$ cat src/rtl/lbm_bram_arbiter.sv
// Four-port round-robin BRAM arbiter with per-requester burst lock and read-return tracking.
// Grants are combinational; BRAM address/data/we are registered and read data is tagged back to its requester.
module lbm_bram_arbiter #(
  parameter int unsigned ADDR_W = 13,
  parameter int unsigned DATA_W = 16,
  parameter int unsigned RD_LAT = 1
) (
  input  logic                  clk,
  input  logic                  rst,
  input  logic [3:0]            req,
  input  logic [3:0]            lock,
  input  logic [3:0]            we,
  input  logic [4*ADDR_W-1:0]   addr,
  input  logic [4*DATA_W-1:0]   wdata,
  output logic [3:0]            gnt,
  output logic [3:0]            rvalid,
  output logic [DATA_W-1:0]     rdata,
  output logic [ADDR_W-1:0]     mem_addr,
  output logic [DATA_W-1:0]     mem_din,
  output logic                  mem_we,
  input  logic [DATA_W-1:0]     mem_dout
);

  typedef enum logic {
    ST_OPEN,
    ST_LOCKED
  } state_t;

  state_t              r_state;
  state_t              w_state_nxt;
  logic [1:0]          r_owner;
  logic [1:0]          r_ptr;
  logic [1:0]          w_sel;
  logic [1:0]          w_idx;
  logic                w_acc;
  logic                w_hold;
  logic [ADDR_W-1:0]   w_addr;
  logic [DATA_W-1:0]   w_din;
  logic                w_we;

  logic [ADDR_W-1:0]   r_mem_addr;
  logic [DATA_W-1:0]   r_mem_din;
  logic                r_mem_we;
  logic                r_pv  [RD_LAT];
  logic [1:0]          r_pid [RD_LAT];
  logic [3:0]          r_rvalid;

  // Pointer always moves to (winner+1), so a released owner naturally resumes at owner+1.
  always_comb begin
    w_hold = (r_state == ST_LOCKED) && req[r_owner] && lock[r_owner];
    w_acc  = 1'b0;
    w_sel  = r_ptr;
    w_idx  = r_ptr;
    if (w_hold) begin
      w_acc = 1'b1;
      w_sel = r_owner;
    end else begin
      for (int unsigned k = 0; k < 4; k++) begin
        w_idx = r_ptr + 2'(k);
        if (!w_acc && req[w_idx]) begin
          w_acc = 1'b1;
          w_sel = w_idx;
        end
      end
    end

    gnt = '0;
    if (w_acc) gnt[w_sel] = 1'b1;

    w_state_nxt = (w_acc && lock[w_sel]) ? ST_LOCKED : ST_OPEN;

    w_addr = '0;
    w_din  = '0;
    w_we   = 1'b0;
    for (int unsigned k = 0; k < 4; k++) begin
      if (w_sel == 2'(k)) begin
        w_addr = addr[k*ADDR_W +: ADDR_W];
        w_din  = wdata[k*DATA_W +: DATA_W];
        w_we   = we[k];
      end
    end
  end

  always_ff @(posedge clk or posedge rst) begin
    if (rst) begin
      r_state <= ST_OPEN;
      r_owner <= '0;
      r_ptr   <= '0;
    end else begin
      r_state <= w_state_nxt;
      if (w_acc) begin
        r_owner <= w_sel;
        r_ptr   <= w_sel + 2'd1;
      end
    end
  end

  always_ff @(posedge clk or posedge rst) begin
    if (rst) begin
      r_mem_addr <= '0;
      r_mem_din  <= '0;
      r_mem_we   <= 1'b0;
    end else if (w_acc) begin
      r_mem_addr <= w_addr;
      r_mem_din  <= w_din;
      r_mem_we   <= w_we;
    end else begin
      r_mem_we   <= 1'b0;
    end
  end

  // Stage 0 lines up with mem_addr; the extra output register covers the BRAM latency edge.
  always_ff @(posedge clk or posedge rst) begin
    if (rst) begin
      for (int unsigned i = 0; i < RD_LAT; i++) begin
        r_pv[i]  <= 1'b0;
        r_pid[i] <= '0;
      end
      r_rvalid <= '0;
    end else begin
      r_pv[0]  <= w_acc & ~w_we;
      r_pid[0] <= w_sel;
      for (int unsigned i = 1; i < RD_LAT; i++) begin
        r_pv[i]  <= r_pv[i-1];
        r_pid[i] <= r_pid[i-1];
      end
      r_rvalid <= r_pv[RD_LAT-1] ? (4'b0001 << r_pid[RD_LAT-1]) : 4'b0000;
    end
  end

  assign mem_addr = r_mem_addr;
  assign mem_din  = r_mem_din;
  assign mem_we   = r_mem_we;
  assign rvalid   = r_rvalid;
  assign rdata    = mem_dout;

endmodule

$ cat config.mk
export PLATFORM = ihp-sg13g2
export DESIGN_NAME = lbm_bram_arbiter
export DESIGN_NICKNAME = d
export VERILOG_FILES = /design/src/rtl/lbm_bram_arbiter.sv
export SDC_FILE = /design/constraint.sdc
export NUM_CORES = 1
export LEC_CHECK = 0
export CORE_MARGIN = 35
export CORE_UTILIZATION = 25
export DETAILED_ROUTE_END_ITERATION = 10
export DONT_BUFFER_PORTS = 1
export GPL_TIMING_DRIVEN = 0
export PLACE_DENSITY = 0.42
export SLEW_MARGIN = 30
export SYNTH_ARGS = -nofsm -noshare
export SYNTH_HDL_FRONTEND = slang
export SYNTH_SLANG_ARGS = --single-unit
$ cat constraint.sdc
create_clock -name clk -period 1.8 [get_ports clk]
set_input_delay 0.36 -clock clk [delete_from_list [all_inputs] [get_ports clk]]
set_output_delay 0.36 -clock clk [all_outputs]
set_load 0.02 [all_outputs]
# Yosys cells after proc, flatten, opt, wreduce, memory -nomap -nowiden
# Index checks and enable logic that the tools add are counted.
# W data, S select, Z words.
[word_totals]
input_bits = 146
reg_bits = 42
word_cells = 81
[op_classes]
shift = 1
bitwise = 2
reduce_logical = 11
magnitude_cmp = 7
n_mux = 44
n_eq_ne = 3
add_sub_neg = 4
[op_table]
columns = ["cell", "n"]
rows = [
  ["$mux W16", 4],
  ["$mux W13", 4],
  ["$mux W1", 22],
  ["$lt A2 B3 Y1 const B", 6],
  ["$bmux W1 S2", 7],
  ["$mux W2", 4],
  ["$mux W4", 2],
  ["$logic_and A1 B1 Y1", 7],
  ["$add A2 B1 Y2 const B", 2],
  ["$add A2 B2 Y2 const B", 2],
  ["$eq A2 B2 Y1 const B", 2],
  ["$shl A1 B2 Y4 const A", 1],
  ["$logic_not A1 Y1", 3],
  ["$demux W1 S2", 1],
  ["$eq A2 B1 Y1 const B", 1],
  ["$ge A2 B1 Y1 const B", 1],
  ["$logic_not A2 Y1", 1],
  ["$and A1 B1 Y1", 1],
  ["$not A1 Y1", 1],
]

# Logic depth before layout (Yosys ltp)
[depth]
depth_word = 24
ltp_mapped = 10
depth_no_buf = 7

# Worst setup path after synthesis
# OpenSTA, ideal clock, no wires.
[synth_path]
kind = "input port to output port"
start = "input port req[1]"
end = "output port gnt[2]"
t_arrival_ns = 1.316
cell_stages = 9
required_ns = 1.440
slack_ns = 0.124
path_cell_list = "buf_8 nand3b_1 nand3_1 a221oi_1 buf_8 nor2_2 buf_8 buf_8 nor2_1"
[synth_via]
elab_chain_cells = 21
word_cells_on_any_way = 36
classes_between = "order compare (2); mux (25); reduce/logical (9)"
[synth_lines]
columns = ["item", "line_no", "source"]
rows = [
  ["from (decl)", "10", "input logic [3:0] req,"],
  ["$bmux W1 S2", "60", "if (!w_acc && req[w_idx]) begin"],
  ["$mux W1 (not written as such)", "60", ""],
  ["$mux W1", "60", ""],
  ["$mux W1", "54", "if (w_hold) begin"],
  ["$logic_not A1 Y1", "60", ""],
  ["$logic_and A1 B1 Y1", "60", ""],
  ["$mux W1", "60", ""],
  ["$mux W1", "54", ""],
  ["[5 not listed]", "--", ""],
  ["$logic_and A1 B1 Y1", "60", ""],
  ["$mux W2", "60", ""],
  ["$mux W2", "54", ""],
  ["$lt A2 B3 Y1 (not written as such) or $ge A2 B1 Y1 (tied branches)", "68", "if (w_acc) gnt[w_sel] = 1'b1;"],
  ["$logic_and A1 B1 Y1 (not written as such)", "68", ""],
  ["$mux W1 (not written as such)", "68", ""],
  ["$demux W1 S2", "68", ""],
  ["$mux W4 *", "68", ""],
  ["to (decl)", "15", "output logic [3:0] gnt,"],
]
# Mark *: on every way between the ends. The rest lies on a longest branch, timed or not. The select of a mux whose other input is x is not followed.

# Final worst setup path
[layout_path]
start = "register r_owner[1]"
end = "output port gnt[2]"
[layout_via]
elab_chain_cells = 10
word_cells_on_any_way = 14
classes_between = "order compare (2); mux (9); reduce/logical (3)"
[layout_lines]
columns = ["item", "line_no", "source"]
rows = [
  ["from (decl)", "31", "logic [1:0] r_owner;"],
  ["from (signal assigned)", "92", "r_owner <= w_sel;"],
  ["$bmux W1 S2", "50", "w_hold = (r_state == ST_LOCKED) && req[r_owner] && lock[r_owner];"],
  ["$mux W1 (not written as such)", "50", ""],
  ["$logic_and A1 B1 Y1 (2 in a row)", "50", ""],
  ["$mux W2", "54", ""],
  ["$lt A2 B3 Y1 (not written as such) or $ge A2 B1 Y1 (tied branches)", "68", ""],
  ["$logic_and A1 B1 Y1 (not written as such)", "68", ""],
  ["$mux W1 (not written as such)", "68", ""],
  ["$demux W1 S2", "68", ""],
  ["$mux W4 *", "68", ""],
]
# Marked as above.

==> metrics.txt <==
status=finished clean; syn nets=618; Leak Pwr=1110 nW; CP Capture Type=output port; total wire length=28100 µm; fin. max-slew vios=0; largest net degree at the start of global routing=9; Crit path arrival time=1.42 ns; Final Setup Violations=0; Final min period=1.78 ns; core area=24600 µm²; Total GRT Usage=0.0700; CTS tree=built; final core utilization=0.297; total CTS buffers=9; yosys warns=1; Max Clock Freq=562 MHz; P&R area growth vs syn=15.7%; detailed placement HPWL=23900 µm; WL/cell=52.1 µm; crit path launch type=flip-flop; count leader, synth=a21oi_1; Yosys cell types=33; post-synthesis simple-gate area fraction=0.323; vias=3521; Hold WC Path Type=reg2reg; Slew @ Worst Pin=0.294 ns; WHS Path Cells=1; IO Count=200; Final Hold Viols=0; Req. time, crit path=1.44 ns; worst setup margin=0.0196 ns; CTS H-tree lvls=3; Synth top cells by count=a21oi_1, inv_1, dfrbpq_1, nand2_1, and2_1; port bufs=0; Compound-Gate Fraction of Synth Area=0.157; fraction of layout cells with a size suffix above 1=0.165; Metal4 Routed Length=693 µm; sequential fraction of the synthesis area=0.325; Metal3 Wirelength=14200 µm; Syn Area/Cell=13.4 µm²; WS Path Type=reg2out; clock sink total=42; Post-Layout Inst Area=7320 µm²; routability congestion estimate=0.585; PD cells=906 nW/µm²; chip width=229 µm; Post-Synthesis Cells=472; Tapcell Cnt=0; row cnt=41; slew margin rel.=0.883; via/cell ratio=6.53; max-fanout violation count=0; post-route antenna net violation count=0; area of the mapped netlist=6330 µm²; max-cap viol count=0; CTS Buffer Depth=2; Clock transition at path regs=0.03 ns; most common flop cell mapped by yosys=dfrbpq_1; Critical Path Fanout Max=8; FF-to-FF path depth=12; DRC=0; drt pass-1 iters=4; Die Y=229 µm; #FFs+latches synth=42; post-synthesis xor/xnor area fraction=0; DRT iter0 DRCs=178; Max Clock Skew=0.00496 ns; cell taking the most area after synthesis=dfrbpq_1; RSZ-0062 raised after global routing=yes; mux share of post-synthesis cell area=0.0120; worst skew pair latency=0.18 ns; top cell type's share of synthesized area=0.325; nets=681; remaining global-route overflow=0; vias in the first global route=3780; VDD IR max=10.6 mV; n_diodes=0; die area=52500 µm²; uppermost layer routed=Metal5; final worst-path cycle share=0.989; DP Area=6620 µm²; dpl ws=-0.475 ns; first-pass GRT wire length=37000 µm; Area contributors post-synth=dfrbpq_1, a21oi_1, or4_1; WL Metal2=13200 µm; initial antenna violation count=0; main combinational cell family by area after synthesis=simple AND/OR/NAND/NOR gates; clk root buf=buf_8; starting density of the core=0.257
## final timing paths
path / to / slack, ns / start
setup / recovery: gnt[2] / 0.02 / r_owner[1]
hold / removal: rvalid[0] / 0.27 / r_pid[1]
setup reg to reg: mem_din[9] / 0.08 / r_owner[1]
hold reg to reg: rvalid[0] / 0.27 / r_pid[1]
max in group asynchronous: r_pid[1] / 0.19 / rst
min in group asynchronous: mem_din[9] / 0.51 / rst
## stage by stage
step | power, W | hold WS, ns | setup TNS (ns) | instances
6_report | 0.00663 | 0.268 | 0 | 539
5_1_grt | 0.00709 | 0.288 | -0.117 | 539
4_1_cts | 0.00643 | 0.270 | 0 | 535
3_5_place_dp | 0.00558 | 0.262 | -9.88 | 512
3_3_place_gp | 0.00533 | 0.264 | -0.565 | 472
2_1_floorplan | 0.00448 | 0.248 | 0 | 472
## worst max-delay path, cell delays in order, from the launching register on
cell,delay (ns)
dfrbpq_2,0.19
buf_8,0.08
buf_1,0.08
nand2b_1,0.09
o21ai_1,0.14
nor4_2,0.09
or4_1,0.25
buf_8,0.10
buf_16,0.08
nor2_2,0.13
## layer usage
metal   vias to the layer above  GRT usage
Metal1                     1744          -
Metal2                     1674      0.153
Metal3                      101      0.128
Metal4                        2   0.000744
Metal5                        -          0
## area by class of cell
type	count	area, µm²
timing repair buffer	56	666
fill	1726	17300
inverter	64	356
sequential	42	2060
buffer	55	766
clock inverter	6	32.7
multi-input combinational	307	3230
clock buffer	9	212
## where the power goes
part | switching (W) | internal [W]
Clock | 0.000301 | 0.000378
Combinational | 0.00174 | 0.00180
Sequential | 0.000463 | 0.00195
Total | 0.00250 | 0.00413
## sequential cells by signal, indices dropped and copies added (netlist names)
| name | cells |
|---|---|
| r_pv | 1 |
| mem_din | 16 |
| r_owner | 2 |
| r_pid | 2 |
| r_state | 1 |
| rvalid | 4 |
| r_ptr | 2 |
| mem_we | 1 |
| mem_addr | 13 |
## layout by cell type, fill, tap and decap left out, types with 11 or more instances in the layout
cell type | netlist | final
nand2_1 | 35 | 34
and2_1 | 34 | 34
o21ai_1 | 31 | 31
buf_2 | 8 | 15
a21oi_1 | 68 | 55
dfrbpq_1 | 42 | 41
a21oi_2 | 0 | 13
buf_8 | 15 | 31
buf_4 | 5 | 12
nor3_1 | 29 | 26
inv_1 | 62 | 68
buf_1 | 29 | 58
nor2_1 | 13 | 11
or4_1 | 30 | 30
or3_1 | 30 | 30
## logic make-up after synthesis
group | Yosys count
buffers and inverters | 123
flip-flops | 42
AO/OA/AOI/OAI | 106
AND/OR/NAND/NOR | 199
multiplexers | 2
## repair_timing
action,4_1_cts,5_1_grt
setup buffers,11,5
setup endpoints to repair,34,35
pin swaps,8,31
gates resized for setup,31,48
hold buffers,0,0
(Power assumes the default switching activity.)
